--- config.mk ---
export PLATFORM = ihp-sg13g2
export DESIGN_NAME = alu_share_ctrl
export DESIGN_NICKNAME = d
export VERILOG_FILES = /design/src/rtl/alu_share_ctrl.sv
export SDC_FILE = /design/constraint.sdc
export NUM_CORES = 1
export LEC_CHECK = 0
export ABC_AREA = 1
export BUFFER_PORTS_ARGS = -buffer_cell sg13g2_buf_2
export CAP_MARGIN = 40
export CORE_ASPECT_RATIO = 0.6
export CORE_MARGIN = 24
export CORE_UTILIZATION = 44
export CTS_BUF_LIST = sg13g2_buf_8
export DETAILED_ROUTE_END_ITERATION = 8
export MAX_ROUTING_LAYER = Metal4
export PLACE_DENSITY = 0.79
export RECOVER_POWER = 50
export SETUP_SLACK_MARGIN = 0.5
export SYNTH_ARGS = -nofsm -noshare
export SYNTH_HDL_FRONTEND = slang
export SYNTH_SLANG_ARGS = --single-unit
--- constraint.sdc ---
create_clock -name clk -period 2.5 [get_ports clk]
set_clock_uncertainty 0.1 [all_clocks]
set_input_delay 0.75 -clock clk [delete_from_list [all_inputs] [get_ports clk]]
set_output_delay 0.75 -clock clk [all_outputs]
set_load 0.1 [all_outputs]
--- src/rtl/alu_share_ctrl.sv ---
// Round-robin share of one 16-bit ALU between two requesters, with a registered
// response channel and the Z/V/N flag register. Optional sticky error: ALU_ERR_STICKY_EN.
module alu_share_ctrl #(
  parameter int unsigned DW  = 16,
  parameter int unsigned OPW = 3
) (
  input  logic           clk,
  input  logic           rst,
  input  logic           req0_valid,
  output logic           req0_ready,
  input  logic [OPW-1:0] req0_op,
  input  logic [DW-1:0]  req0_a,
  input  logic [DW-1:0]  req0_b,
  input  logic           req1_valid,
  output logic           req1_ready,
  input  logic [OPW-1:0] req1_op,
  input  logic [DW-1:0]  req1_a,
  input  logic [DW-1:0]  req1_b,
  output logic [DW-1:0]  alu_in1,
  output logic [DW-1:0]  alu_in2,
  output logic [OPW-1:0] alu_opcode,
  input  logic [DW-1:0]  alu_out,
  input  logic           alu_err,
  input  logic [2:0]     alu_flags,
  output logic           rsp_valid,
  input  logic           rsp_ready,
  output logic           rsp_id,
  output logic [DW-1:0]  rsp_data,
  output logic           rsp_err,
  output logic [2:0]     flags_q
`ifdef ALU_ERR_STICKY_EN
  ,
  input  logic           err_clr,
  output logic           err_sticky
`endif
);

  localparam int unsigned FW = 3;

  localparam logic [OPW-1:0] OP_ADD    = OPW'(0);
  localparam logic [OPW-1:0] OP_SUB    = OPW'(1);
  localparam logic [OPW-1:0] OP_XOR    = OPW'(2);
  localparam logic [OPW-1:0] OP_SLL    = OPW'(4);
  localparam logic [OPW-1:0] OP_SRA    = OPW'(5);
  localparam logic [OPW-1:0] OP_ROR    = OPW'(6);

  localparam logic [FW-1:0] MASK_ALL  = 3'b111;
  localparam logic [FW-1:0] MASK_Z    = 3'b100;
  localparam logic [FW-1:0] MASK_NONE = 3'b000;

  typedef enum logic [1:0] {
    IDLE = 2'd0,
    EXEC = 2'd1,
    RESP = 2'd2
  } state_t;

  state_t          state;
  state_t          state_nxt;
  logic            last_grant;
  logic            grant_id_c;
  logic            accept_c;
  logic [OPW-1:0]  sel_op_c;
  logic [DW-1:0]   sel_a_c;
  logic [DW-1:0]   sel_b_c;
  logic [FW-1:0]   flag_mask_c;
  logic            exec_c;

  // State register
  always_ff @(posedge clk or posedge rst) begin
    if (rst) begin
      state <= IDLE;
    end else begin
      state <= state_nxt;
    end
  end

  // Next state, round-robin grant and combinational ready
  always_comb begin
    state_nxt  = state;
    req0_ready = 1'b0;
    req1_ready = 1'b0;
    grant_id_c = 1'b0;
    accept_c   = 1'b0;
    case (state)
      IDLE: begin
        if (!rst) begin
          if (req0_valid && (!req1_valid || last_grant)) begin
            req0_ready = 1'b1;
            grant_id_c = 1'b0;
            accept_c   = 1'b1;
          end else if (req1_valid) begin
            req1_ready = 1'b1;
            grant_id_c = 1'b1;
            accept_c   = 1'b1;
          end
        end
        if (accept_c) begin
          state_nxt = EXEC;
        end
      end
      EXEC: begin
        state_nxt = RESP;
      end
      RESP: begin
        if (rsp_ready) begin
          state_nxt = IDLE;
        end
      end
      default: begin
        state_nxt = IDLE;
      end
    endcase
  end

  assign exec_c = (state == EXEC);

  // Operand source of the granted requester
  always_comb begin
    sel_op_c = req0_op;
    sel_a_c  = req0_a;
    sel_b_c  = req0_b;
    if (grant_id_c) begin
      sel_op_c = req1_op;
      sel_a_c  = req1_a;
      sel_b_c  = req1_b;
    end
  end

  // Latched operands double as the ALU drive, so they stay stable outside EXEC
  always_ff @(posedge clk or posedge rst) begin
    if (rst) begin
      alu_in1    <= '0;
      alu_in2    <= '0;
      alu_opcode <= '0;
      rsp_id     <= 1'b0;
      last_grant <= 1'b1;
    end else if (accept_c) begin
      alu_in1    <= sel_a_c;
      alu_in2    <= sel_b_c;
      alu_opcode <= sel_op_c;
      rsp_id     <= grant_id_c;
      last_grant <= grant_id_c;
    end
  end

  // Result capture and response handshake
  always_ff @(posedge clk or posedge rst) begin
    if (rst) begin
      rsp_valid <= 1'b0;
      rsp_data  <= '0;
      rsp_err   <= 1'b0;
    end else begin
      if (exec_c) begin
        rsp_valid <= 1'b1;
        rsp_data  <= alu_out;
        rsp_err   <= alu_err;
      end else if ((state == RESP) && rsp_ready) begin
        rsp_valid <= 1'b0;
      end
    end
  end

  // Which of {Z,V,N} the current opcode is allowed to write
  always_comb begin
    flag_mask_c = MASK_NONE;
    case (alu_opcode)
      OP_ADD, OP_SUB:                 flag_mask_c = MASK_ALL;
      OP_XOR, OP_SLL, OP_SRA, OP_ROR: flag_mask_c = MASK_Z;
      default:                        flag_mask_c = MASK_NONE;
    endcase
  end

  always_ff @(posedge clk or posedge rst) begin
    if (rst) begin
      flags_q <= '0;
    end else if (exec_c) begin
      flags_q <= (flags_q & ~flag_mask_c) | (alu_flags & flag_mask_c);
    end
  end

`ifdef ALU_ERR_STICKY_EN
  // A capture with an error beats a simultaneous clear
  always_ff @(posedge clk or posedge rst) begin
    if (rst) begin
      err_sticky <= 1'b0;
    end else if (exec_c && alu_err) begin
      err_sticky <= 1'b1;
    end else if (err_clr) begin
      err_sticky <= 1'b0;
    end
  end
`endif

endmodule
# ---- Word-level counts from Yosys, hierarchy flattened
# Index checks and enable logic that the tools add are counted.
dict set report word_totals {
  latch_bits 0
  romBits 0
  memories 0
  reg_bits 60
  word_cells 53
  output_inout_bits 59
  input_bits 95
  mem_bits_rw 0
}
dict set report op_classes {
  addsub 0
  n_bitwise 4
  magnitude_cmp 0
  reduce_logical 10
  div_mod_pow 0
  multipliers 0
  shift 0
  muxes 20
  n_eq_ne 9
}
# op n
set ops {}
lappend ops {{two-way mux 16 bit} 2}
lappend ops {{two-way mux 1 bit} 13}
lappend ops {{== test 3 bit (second input constant)} 3}
lappend ops {{bitwise AND 3 bit} 2}
lappend ops {{one-hot mux 2 bit (3 select lines)} 1}
lappend ops {{one-hot mux 3 bit (2 select lines)} 1}
lappend ops {{two-way mux 2 bit} 2}
lappend ops {{!= test 2 bit (second input constant)} 2}
lappend ops {{OR reduction 4 bit} 1}
lappend ops {{== test 3 x 1 -> 1 bit (second input constant)} 1}
lappend ops {{== test 3 x 2 -> 1 bit (second input constant)} 1}
lappend ops {{logical NOT 3 bit} 1}
lappend ops {{two-way mux 3 bit} 1}
lappend ops {{inverter 3 bit} 1}
lappend ops {{bitwise OR 3 bit} 1}
lappend ops {{== test 2 x 1 -> 1 bit (second input constant)} 1}
lappend ops {{== test 2 bit (second input constant)} 1}
lappend ops {{logical AND 1 bit} 2}
lappend ops {{logical NOT 2 bit} 1}
lappend ops {{AND reduction 2 bit} 1}
lappend ops {{nonzero test 2 bit} 1}
lappend ops {{OR reduction 2 bit} 1}
lappend ops {{logical NOT 1 bit} 1}
lappend ops {{logical OR 1 bit} 1}

# ---- Longest topological paths before layout
# Gate-level depths: netlist of run 1.
dict set report logic_depth {
  ltp_word 8
  mapped_depth 7
  mapped_depth_nobuf 5
}

# ---- Worst setup path after synthesis of run 1
# No wires, ideal clock.
dict set report synth_path {
  path_kind {input to register}
  from {in rst}
  to {reg alu_in1[2]}
  setup_time_ns 0.126
  setup_slack_ns 0.042
  stages 7
  path_buffers 2
  t_arrival_ns 2.232
  t_required_ns 2.274
  path_cell_list {inv_1 > nor2b_1 > nand2_1 > buf_4 > buf_8 > nand2_1 > nand3_1}
}
dict set report synth_between {
  elab_chain_cells 3
  elab_cells_between_ends 6
  classes_between {mux: 6}
}
# item line_no
set synth_lines {}
lappend synth_lines {{from (decl)} 8} ;# input logic rst,
lappend synth_lines {{two-way mux 1 bit} 86} ;# if (!rst) begin
lappend synth_lines {{two-way mux 1 bit} 84} ;# case (state)
lappend synth_lines {{two-way mux 16 bit or two-way mux 1 bit (tied branches)} {122, 84}}
lappend synth_lines {{to (signal assigned)} 138} ;# alu_in1 <= sel_a_c;
lappend synth_lines {{to (decl)} 19} ;# output logic [DW-1:0] alu_in1,
# Several ways; a longest one is shown, not always the timed one. The select of a mux whose other input is x is not followed.
# A chain may end at the register's enable or synchronous reset.

# ---- Final worst setup path of run 1
dict set report layout_path {
  from {in rst}
  to {out req0_ready}
}
dict set report layout_between {
  elab_chain_cells 2
}
# item line_no
set layout_lines {}
lappend layout_lines {{two-way mux 1 bit} 86}
lappend layout_lines {{two-way mux 1 bit} 84}
lappend layout_lines {{to (decl)} 10} ;# output logic req0_ready,
# No other way between the ends.

==> results.yml, run 1 <==
outcome:
  status: "complete, but fails checks"
  violations: "max-fanout violations"
floorplan:
  nWellTaps: 0
  initial_utilization_pct: 46.82
  dieArea_um2: 24930
  rows: 21
  ioPinCount: 154
  die_height_um: 132.3
  core_area_um2: 11130
  die_w_um: 188.5
critical_path:
  critPathCapture: "req0_ready"
  crit_fanout: 3
  crit_path_end_kind: "output pin"
  crit_path_start: "rst"
  worstPathRequired_ps: 1650
  ff2ff_path_depth: 11
  start_kind: "primary input"
  r2r-end: "alu_opcode[0]"
  timing.rr.start: "state[1]"
  critical_path_class: "in -> out"
  arrival_ps: 1220
  ff2ff_setup_slack_ps: 870
synth:
  synth_warnings: 1
  synth_largest_area_cell: "dfrbpq_1"
  ys_types: 17
  yosysTopAreaCellShare_pct: 56.43
  synth_seq_cells: 60
  synthTopCellsByArea: "dfrbpq_1 56%, nand3_1 18%, buf_8 8.2%"
  synth_nets: 372
  syn-instance-count: 277
  seq_area_frac_synth_pct: 56.43
  syn_avg_cell_area_um2: 18.81
  synth_area_um2: 5209
timing:
  finalSetupViolCount: 0
  min_period_over_period_pct: 82.92
  min_period_ps: 2073
  fin_setup_tns_ps: 0
  drv_fanout: 1
  slew_violations: 0
  hold_violations: 0
  fmax_mhz: 482.4
  rsz0062_at_grt: "true"
  relSlewSlack_pct: 81.86
  tightest_slew_ps: 454.9
global_routing:
  grt_pass1_wl_um: 21600
  grt_max_degree: 17
  grt-ovfl-total: 0
  groute.usage.overall_pct: 11.11
  grt_pass1_vias: 2981
  antenna_found_initial: 0
power_and_ir_drop:
  vdd_drop_max_uv: 16730
  finalPower_mw: 5.223
  p_leak_nw: 301.5
  power.density_nw_per_um2: 745.9
clock_tree:
  clock_latency_ps: 220
  hold_buffers: 0
  cts_max_level: 4
  root_buffer: "buf_8"
  cts_buffers: 17
  clk_path_buf_depth: 2
  cts_tree: "done"
  clk_pin_slew_ps: 30
  cts.sinks: 60
detailed_routing:
  wl_metal2_um: 7372
  dr.pass1.iters: 4
  wl_metal4_um: 158
  detail-route-antenna-nets: 0
  vias: 2703
  dr_wl_metal3_um: 7335
  drtIter0Drc: 189
  via_per_inst: 5.667
  drt-total-wl_um: 14870
  wl_per_cell_um: 31.17
  route.detailed.drc: 0
layout:
  num-nets-final: 570
  drive_gt1_share_pct: 34.17
  diodes: 0
  area_growth_pct: 34.41
hold_path:
  hp-class: "reg -> reg"
placed_design:
  place_congestion: 0.7756
  port_buffers: 153
  dp_hpwl_um: 12360
run:
  max_cap_violations: 0
## power breakdown
group | internal (mW) | total (mW) | switching, mW
registers | 1.91 | 2.07 | 0.163
clock network | 0.498 | 0.766 | 0.268
logic | 0.479 | 2.39 | 1.91
## state kept, by name, summed over array words and instances, names as in the netlist
register	cells
alu_opcode	3
state	2
flags_q	3
rsp_valid	1
alu_in1	16
last_grant	1
alu_in2	16
rsp_data	16
rsp_err	1
rsp_id	1
## cells in the mapped netlist, drive strengths merged
| cell type | instances |
|---|---|
| dfrbpq | 60 |
| inv | 16 |
| nor2 | 3 |
| nor2b | 2 |
| o21ai | 7 |
| nor3 | 1 |
| nand3 | 105 |
| buf | 20 |
| a21oi | 3 |
| nand2 | 42 |
| nand3b | 1 |
| mux2 | 17 |
## final cells by class
cell class | count | area (µm²)
Fill cell | 603 | 4124
Sequential cell | 60 | 2939
Timing Repair Buffer | 199 | 1778
Multi-Input combinational cell | 181 | 1744
Clock buffer | 17 | 401.0
Inverter | 16 | 117.9
Clock inverter | 4 | 21.77
## worst max-delay path: stages
cell,delay (ps)
buf_1,80
nor3_2,130
nand2_2,140
inv_8,40
buf_16,80
## kinds of logic (layout without fill, tap and decap cells)
group,after synthesis,count (layout),synth area share (%)
AO/OA/AOI/OAI,10,10,1.951
buffers and inverters,36,236,10.31
flip-flops,60,60,56.43
AND/OR/NAND/NOR,154,154,25.39
multiplexers,17,17,5.921
## cells in the final DEF (no fill, tap or decap), types with 3 or more instances in the layout
cell type  netlist  routed
buf_2            1     134
nand3_1        105     105
buf_1            0      61
dfrbpq_1        60      60
nand2_1         42      40
inv_1           15      17
mux2_1          17      17
buf_8           18      17
o21ai_1          7       7
nor2_1           2       3
## metrics by stage
stage / cell area, µm² / hold slack, ps / util, % / worst slack (ps) / cells
2_1_floorplan: 5253 / 213.1 / - / 348.6 / 277
3_3_place_gp: 6534 / 181.4 / 58.72 / 413.4 / 447
3_5_place_dp: 6534 / 179.3 / 58.72 / 387.9 / 447
4_1_cts: 7025 / 188.2 / 63.14 / 422.8 / 472
5_1_grt: 7002 / 198.3 / 62.93 / 397.5 / 477
6_report: 7002 / 182.0 / 62.93 / 427.1 / 477
## metal layers
layer / up-vias / GRT usage, % / part of all wire, %
Metal1: 1391 / - / -
Metal2: 1270 / 18.28 / 50
Metal3: 42 / 14.07 / 49
Metal4: 0 / 0.05383 / 1.1
Metal5: - / - / 0
## repair_timing
item | 4_1_cts | 5_1_grt
gates resized for setup | 3 | 8
setup endpoints to repair | 2 | 12
pin swaps | 2 | 3
setup buffers | 4 | 5
## how the worst min path moves through the flow
stage,cells past startpoint,startpoint,slack (ps),to
floorplan,2,last_grant,210,last_grant
global placement,2,rsp_valid,180,rsp_valid
detailed placement,2,rsp_valid,180,rsp_valid
CTS,2,rsp_valid,190,rsp_valid
global route,2,rsp_valid,200,rsp_valid
finish,2,rsp_valid,180,rsp_valid
No activity file was read; power rests on OpenSTA's default activity.
==> run 2: changes to the inputs <==
==> constraint.sdc (replaced) <==
create_clock -name clk -period 1.7 [get_ports clk]
set_clock_uncertainty 0.1 [all_clocks]
set_input_delay 0.51 -clock clk [delete_from_list [all_inputs] [get_ports clk]]
set_output_delay 0.51 -clock clk [all_outputs]
set_load 0.1 [all_outputs]
==> run 2 against run 1 <==
Effect of this change:
- the run still ends with max-fanout violations unresolved
- global-route usage rose by 0.35 points
- register-to-register slack got worse by 560 ps
- first-iteration DRC count increased by 4.2%
- cell count rose by 2.3%
- via count up 4.0%
- die area unchanged
- sequential share of layout area shrank 7.0 points
- worst setup slack got worse by 340 ps
- critical path depth stayed put
- utilization up 15 points
- largest power group unchanged
==> results.yml, run 2 (synthesized netlist as in run 1, its figures left out) <==
outcome:
  status: "complete, but fails checks"
  violations: "max-fanout violations"
floorplan:
  die_height_um: 132.3
  die_w_um: 188.5
  rows: 21
  nWellTaps: 0
  core_area_um2: 11130
  dieArea_um2: 24930
  ioPinCount: 154
  initial_utilization_pct: 46.82
layout:
  design_area_um2: 8635
  num-nets-final: 581
  reg.largest.list: "alu_in1: 16 flops, alu_in2: 16 flops, rsp_data: 16 flops"
  diodes: 0
  drive_gt1_share_pct: 55.53
  area_growth_pct: 65.76
  final_common_cell: "nand3_1"
  final_cell_mix: "105 x nand3_1, 98 x buf_2, 65 x buf_8"
timing:
  min_period_ps: 1613
  holdWs_ps: 207.9
  min_period_over_period_pct: 94.86
  hold_violations: 0
  drv_fanout: 1
  relSlewSlack_pct: 82.62
  finalSetupViolCount: 0
  slew_violations: 0
  fmax_mhz: 620.1
  rsz0062_at_grt: "true"
  fin_setup_tns_ps: 0
  tightest_slew_ps: 435.7
detailed_routing:
  route.detailed.drc: 0
  wl_per_cell_um: 33.10
  detail-route-antenna-nets: 0
  via_per_inst: 5.760
  drt-total-wl_um: 16160
  drtIter0Drc: 197
  vias: 2811
  dr.pass1.iters: 4
critical_path:
  crit_path_start: "rst"
  ff2ff_path_depth: 5
  crit_fanout: 3
  cp_slowest_stage_delay_ps: 150
  arrival_ps: 1000
  crit_path_cell_trace: "buf_1 -> nor3_2 -> nand2_2 -> inv_8 -> buf_16"
  slowest_stage: "nand2_2"
  timing.rr.start: "state[0]"
  ff2ff_setup_slack_ps: 310
  r2r-end: "flags_q[0]"
  critPathCapture: "req1_ready"
  crit_path_end_kind: "output pin"
  critical_path_class: "in -> out"
  start_kind: "primary input"
  worstPathRequired_ps: 1090
clock_tree:
  cts_tree: "done"
  root_buffer: "buf_8"
  clock_latency_ps: 220
  cts_buffers: 17
  cts_max_level: 4
  clk_pin_slew_ps: 30
  cts.sinks: 60
  clk_path_buf_depth: 2
placed_design:
  dp_hpwl_um: 11870
  place_congestion: 0.7463
  placedInstanceArea_um2: 6780
  port_buffers: 153
power_and_ir_drop:
  finalPower_mw: 9.021
  p_leak_nw: 265.8
  power.density_nw_per_um2: 1045
  vdd_drop_max_uv: 9934
global_routing:
  grt-ovfl-total: 0
  antenna_found_initial: 0
  grt_max_degree: 17
  groute.usage.overall_pct: 11.46
  grt_pass1_vias: 2982
  grt_pass1_wl_um: 22470
run:
  max_cap_violations: 0
hold_path:
  hp-class: "reg -> reg"
-- run 2: cell types whose count changed in the layout (fill, tap and decap cells not counted), sizes merged --
cell,before,now
buf,216,227
-- run 2: layout make-up --
type	count	area, µm²
fillers	425	2491
multi-input cells	181	1853
repair buffers	210	3170
clock inverters	4	21.77
inverters	16	166.9
clock buffers	17	401.0
flip-flops and latches	60	3023
-- run 2: per-stage QoR --
stage          setup WS, ps  cells  util, %
5_1_grt               61.45    488    77.61
3_5_place_dp          60.06    458    60.94
2_1_floorplan         94.16    277        -
3_3_place_gp          88.55    458    60.94
4_1_cts               92.15    482    73.70
6_report              87.32    488    77.61
-- run 2: layer usage --
layer / vias up / track usage, % / wire length, µm
Metal5: - / - / 0
Metal4: 0 / 0 / 221
Metal3: 68 / 13.96 / 7387
Metal2: 1328 / 19.65 / 8546
Metal1: 1415 / - / -
-- run 2: critical path, delay by kind of cell --
kind,cells,cell delay (ps)
simple gates,2,290
buf+inv,3,190
-- run 2: power by group --
| group | total [mW] | internal, mW | switching, mW |
|---|---|---|---|
| Clock | 1.15 | 0.732 | 0.414 |
| Sequential | 3.28 | 2.90 | 0.374 |
| Combinational | 4.60 | 1.69 | 2.91 |
-- run 2: how the worst min path moves through the flow --
stage | from | end | slack [ps] | cells after the start
floorplan | last_grant | last_grant | 210 | 2
global placement | rsp_valid | rsp_valid | 180 | 2
detailed placement | rsp_id | rsp_id | 200 | 2
CTS | rsp_data[14] | rsp_data[14] | 220 | 1
global route | rsp_data[7] | rsp_data[7] | 230 | 1
finish | alu_in2[6] | alu_in2[6] | 210 | 2
-- run 2: timing repair --
item | CTS | global route
endpoints found under the setup margin | 112 | 85
setup buffers | 3 | 6
pin swaps | 3 | 43
resized for setup | 148 | 93
hold buffers | 0 | 0
==> run 3: changes to the inputs <==
--- a/config.mk
+++ b/config.mk
@@ -10,11 +10,11 @@
 export CAP_MARGIN = 40
 export CORE_ASPECT_RATIO = 0.6
 export CORE_MARGIN = 24
-export CORE_UTILIZATION = 44
+export CORE_UTILIZATION = 49
 export CTS_BUF_LIST = sg13g2_buf_8
 export DETAILED_ROUTE_END_ITERATION = 8
 export MAX_ROUTING_LAYER = Metal4
-export PLACE_DENSITY = 0.79
+export PLACE_DENSITY = 0.84
 export RECOVER_POWER = 50
 export SETUP_SLACK_MARGIN = 0.5
 export SYNTH_ARGS = -nofsm -noshare
==> constraint.sdc (replaced) <==
create_clock -name clk -period 1.6 [get_ports clk]
set_clock_uncertainty 0.1 [all_clocks]
set_input_delay 0.48 -clock clk [delete_from_list [all_inputs] [get_ports clk]]
set_output_delay 0.48 -clock clk [all_outputs]
set_load 0.1 [all_outputs]
==> run 3 against run 2 <==
Effect of this change:
- the run now fails in global routing
- synthesized area is the same
- synthesized cell count is the same
==> results.yml, run 3 <==
timing:
  worst_endpoint: "req0_ready"
  worst_endpoint_kind: "output port"
floorplan:
  die_w_um: 181.1
  ioPinCount: 154
  rows: 20
  initial_utilization_pct: 51.82
  die_height_um: 127.9
placed_design:
  place_congestion: 0.7719
  port_buffers: 153
  dp_hpwl_um: 11900
  placedInstanceArea_um2: 6829
clock_tree:
  root_buffer: "buf_8"
  clk_path_buf_depth: 2
  cts_max_level: 4
  cts.sinks: 60
  hold_buffers: 0
  cts_buffers: 17
synth:
  seq_area_frac_synth_pct: 56.43
  synthSimpleGateAreaFrac_pct: 25.39
  synth_most_common_cell: "nand3_1"
  synthMuxAreaShare_pct: 5.921
  synth_largest_area_cell: "dfrbpq_1"
  synth_xor_area_share_pct: 0
  yosysTopAreaCellShare_pct: 56.43
  synth_compound_area_share_pct: 1.951
  synth_commonest_cells: "105 x nand3_1, 60 x dfrbpq_1, 42 x nand2_1, 18 x buf_8, 17 x mux2_1"
  synth_seq_cells: 60
  synth-main-ff-cell: "dfrbpq_1"
  syn_avg_cell_area_um2: 18.81
  synth_nets: 372
  syn-instance-count: 277
  ys_types: 17
  synthTopCellsByArea: "dfrbpq_1 56%, nand3_1 18%, buf_8 8.2%"
  synth_warnings: 1
  synth_comb_area_leader: "simple AND/OR/NAND/NOR gates"
  synth_area_um2: 5209
outcome:
  error: "[ERROR DPL-0038] Utilization greater than 100%, impossible to legalize"
  haltStage: "global routing"
  status: "aborted with a tool error"
global_routing:
  grt_max_degree: 17
[run 3: cell counts after synthesis]
Identical to the previous run, type by type.
[run 3: cells by family after synthesis]
group / Yosys count
compound gates: 10
buf+inv: 36
flops: 60
mux: 17
simple gates: 154
[run 3: what timing repair did]
action,in CTS
endpoints found under the setup margin,102
pin swaps,5
hold endpoints to repair,0
gates resized for setup,244
setup buffers,52
[run 3: metrics by stage]
step           util, %  worst slack, ps  instances  hold slack [ps]  setup TNS, ps
2_1_floorplan        -            54.16        277            212.5              0
3_3_place_gp     67.94            11.46        461            176.2              0
3_5_place_dp     67.94           -18.25        461            182.2         -64.78
4_1_cts          96.73            77.07        534            205.6              0
==> run 4: changes to the inputs <==
==> config.mk (replaced) <==
export PLATFORM = ihp-sg13g2
export DESIGN_NAME = alu_share_ctrl
export DESIGN_NICKNAME = d
export VERILOG_FILES = /design/src/rtl/alu_share_ctrl.sv
export SDC_FILE = /design/constraint.sdc
export NUM_CORES = 1
export LEC_CHECK = 0
export ABC_AREA = 1
export BUFFER_PORTS_ARGS = -buffer_cell sg13g2_buf_2
export CAP_MARGIN = 40
export CORE_MARGIN = 24
export CORE_UTILIZATION = 39
export DETAILED_ROUTE_END_ITERATION = 8
export PLACE_DENSITY_LB_ADDON = 0.15
export RECOVER_POWER = 50
export SYNTH_ARGS = -nofsm -noshare
export SYNTH_HDL_FRONTEND = slang
export SYNTH_SLANG_ARGS = --single-unit
==> run 4 against run 3 <==
Effect of this change:
- the flow now finishes, with violations (max-fanout violations)
==> results.yml, run 4 (synthesized netlist as in run 1, its figures left out) <==
critical_path:
  critical_path_class: "in -> out"
  cp.buffers_inverters: 3
  slowest_stage: "nor3_2"
  cp_slowest_stage_delay_ps: 180
  ff2ff_setup_slack_ps: 280
  crit_path_cell_trace: "buf_2 -> nor3_2 -> nand2_2 -> inv_4 -> buf_16"
  start_kind: "primary input"
  crit_fanout: 4
  critPathCapture: "req1_ready"
  crit_path_end_kind: "output pin"
  crit_path_start: "rst"
  timing.rr.start: "state[0]"
  worstPathRequired_ps: 1020
  cpLargestDelayFamily: "simple AND/OR/NAND/NOR gates"
  ff2ff_path_depth: 4
  path_depth: 5
  r2r-end: "rsp_data[6]"
  arrival_ps: 960
clock_tree:
  cts.sinks: 60
  cts_tree: "done"
  cts_buffers: 17
  clk_path_buf_depth: 2
  clk_pin_slew_ps: 30
  cts_max_level: 4
  root_buffer: "buf_4"
  clock_latency_ps: 320
  cts_setup_buffers: 0
layout:
  num-nets-final: 570
  multiInputGateArea_um2: 1738
  area_growth_pct: 34.52
  seq_area_um2: 2939
  final_util_pct: 55.49
  final_cell_mix: "152 x buf_2, 105 x nand3_1, 60 x dfrbpq_1"
  final_common_cell: "buf_2"
  reg.largest.list: "alu_in1: 16 flops, alu_in2: 16 flops, rsp_data: 16 flops"
  drive_gt1_share_pct: 37.74
  diodes: 0
  final_cells: 477
  design_area_um2: 7007
  fill_cells: 741
timing:
  fin_setup_tns_ps: 0
  drv_fanout: 1
  fmax_mhz: 648.3
  tightest_slew_ps: 427.0
  rsz0062_at_grt: "false"
  finalSetupViolCount: 0
  slew_violations: 0
  hold_violations: 0
  min_period_ps: 1542
  min_period_over_period_pct: 96.41
  relSlewSlack_pct: 82.97
floorplan:
  die_height_um: 163.6
  die_w_um: 163.6
  initial_utilization_pct: 41.25
  nWellTaps: 0
  rows: 29
  core_area_um2: 12630
  dieArea_um2: 26760
  ioPinCount: 154
placed_design:
  dp_cells: 456
  dp_hpwl_um: 11360
  place_congestion: 0.5904
  port_buffers: 153
  placedInstanceArea_um2: 6615
detailed_routing:
  drtIter0Drc: 110
  dr.pass1.iters: 4
  detail-route-antenna-nets: 0
  wl_per_cell_um: 28.58
  via_per_inst: 5.285
  drt-total-wl_um: 13630
  route.detailed.drc: 0
  vias: 2521
power_and_ir_drop:
  p_leak_nw: 391.5
  power.density_nw_per_um2: 1159
  vdd_drop_max_uv: 13220
global_routing:
  grt_pass1_vias: 2846
  antenna_found_initial: 0
  grt-ovfl-total: 0
  grt_max_degree: 17
  groute.usage.overall_pct: 6.917
  grt_pass1_wl_um: 19890
run:
  max_cap_violations: 0
outcome:
  status: "complete, but fails checks"
  violations: "max-fanout violations"
hold_path:
  hold_start: "rsp_valid"
  hp-class: "reg -> reg"
==> run 4: how the worst min path moves through the flow <==
stage | to | slack [ps] | cells after the start
2_1_floorplan | last_grant | 210 | 2
3_3_place_gp | rsp_valid | 180 | 2
3_5_place_dp | rsp_valid | 180 | 2
4_1_cts | state[1] | 190 | 2
5_1_grt | state[1] | 180 | 2
6_report | rsp_valid | 190 | 2
==> run 4: area by class of cell <==
| class | instances | area share, % |
|---|---|---|
| clock buffer | 17 | 5.593 |
| multi-input combinational | 181 | 24.81 |
| clock inverter | 4 | 0.3107 |
| sequential | 60 | 41.95 |
| timing repair buffer | 199 | 25.95 |
| inverter | 16 | 1.398 |
==> run 4: through the flow <==
step | worst slack [ps] | hold WS (ps) | total power, mW
final | 57.51 | 189.6 | 8.120
after CTS | 28.08 | 190.3 | 8.209
after global routing | 9.840 | 182.7 | 8.444
after global placement | 39.25 | 178.2 | 6.978
after floorplan | -11.36 | 213.1 | 6.239
after detailed placement | 9.873 | 183.1 | 7.000
==> run 4: worst reg2reg max path: stages (launching register included) <==
cell and delay [ps]:
dfrbpq_1 200, inv_1 50, nor2_1 340, buf_1 300, mux2_1 220
==> run 4: routing by layer <==
metal   wire [µm]  track usage, %  vias up
Metal5          0               0        -
Metal4         73               0        0
Metal3       5937           10.66       12
Metal2       7622           17.79     1118
Metal1          -               -     1391
==> run 4: repair_timing <==
item / 4_1_cts / 5_1_grt
hold endpoints to repair: 0 / 0
resized for setup: 1 / 0
pin swaps: 0 / 1
setup endpoints to repair: 1 / 2
hold buffers: 0 / 0
==> run 4: report_power, final <==
part / internal [mW] / switching [mW]
logic: 0.800 / 2.93
clock network: 0.758 / 0.429
registers: 2.97 / 0.226
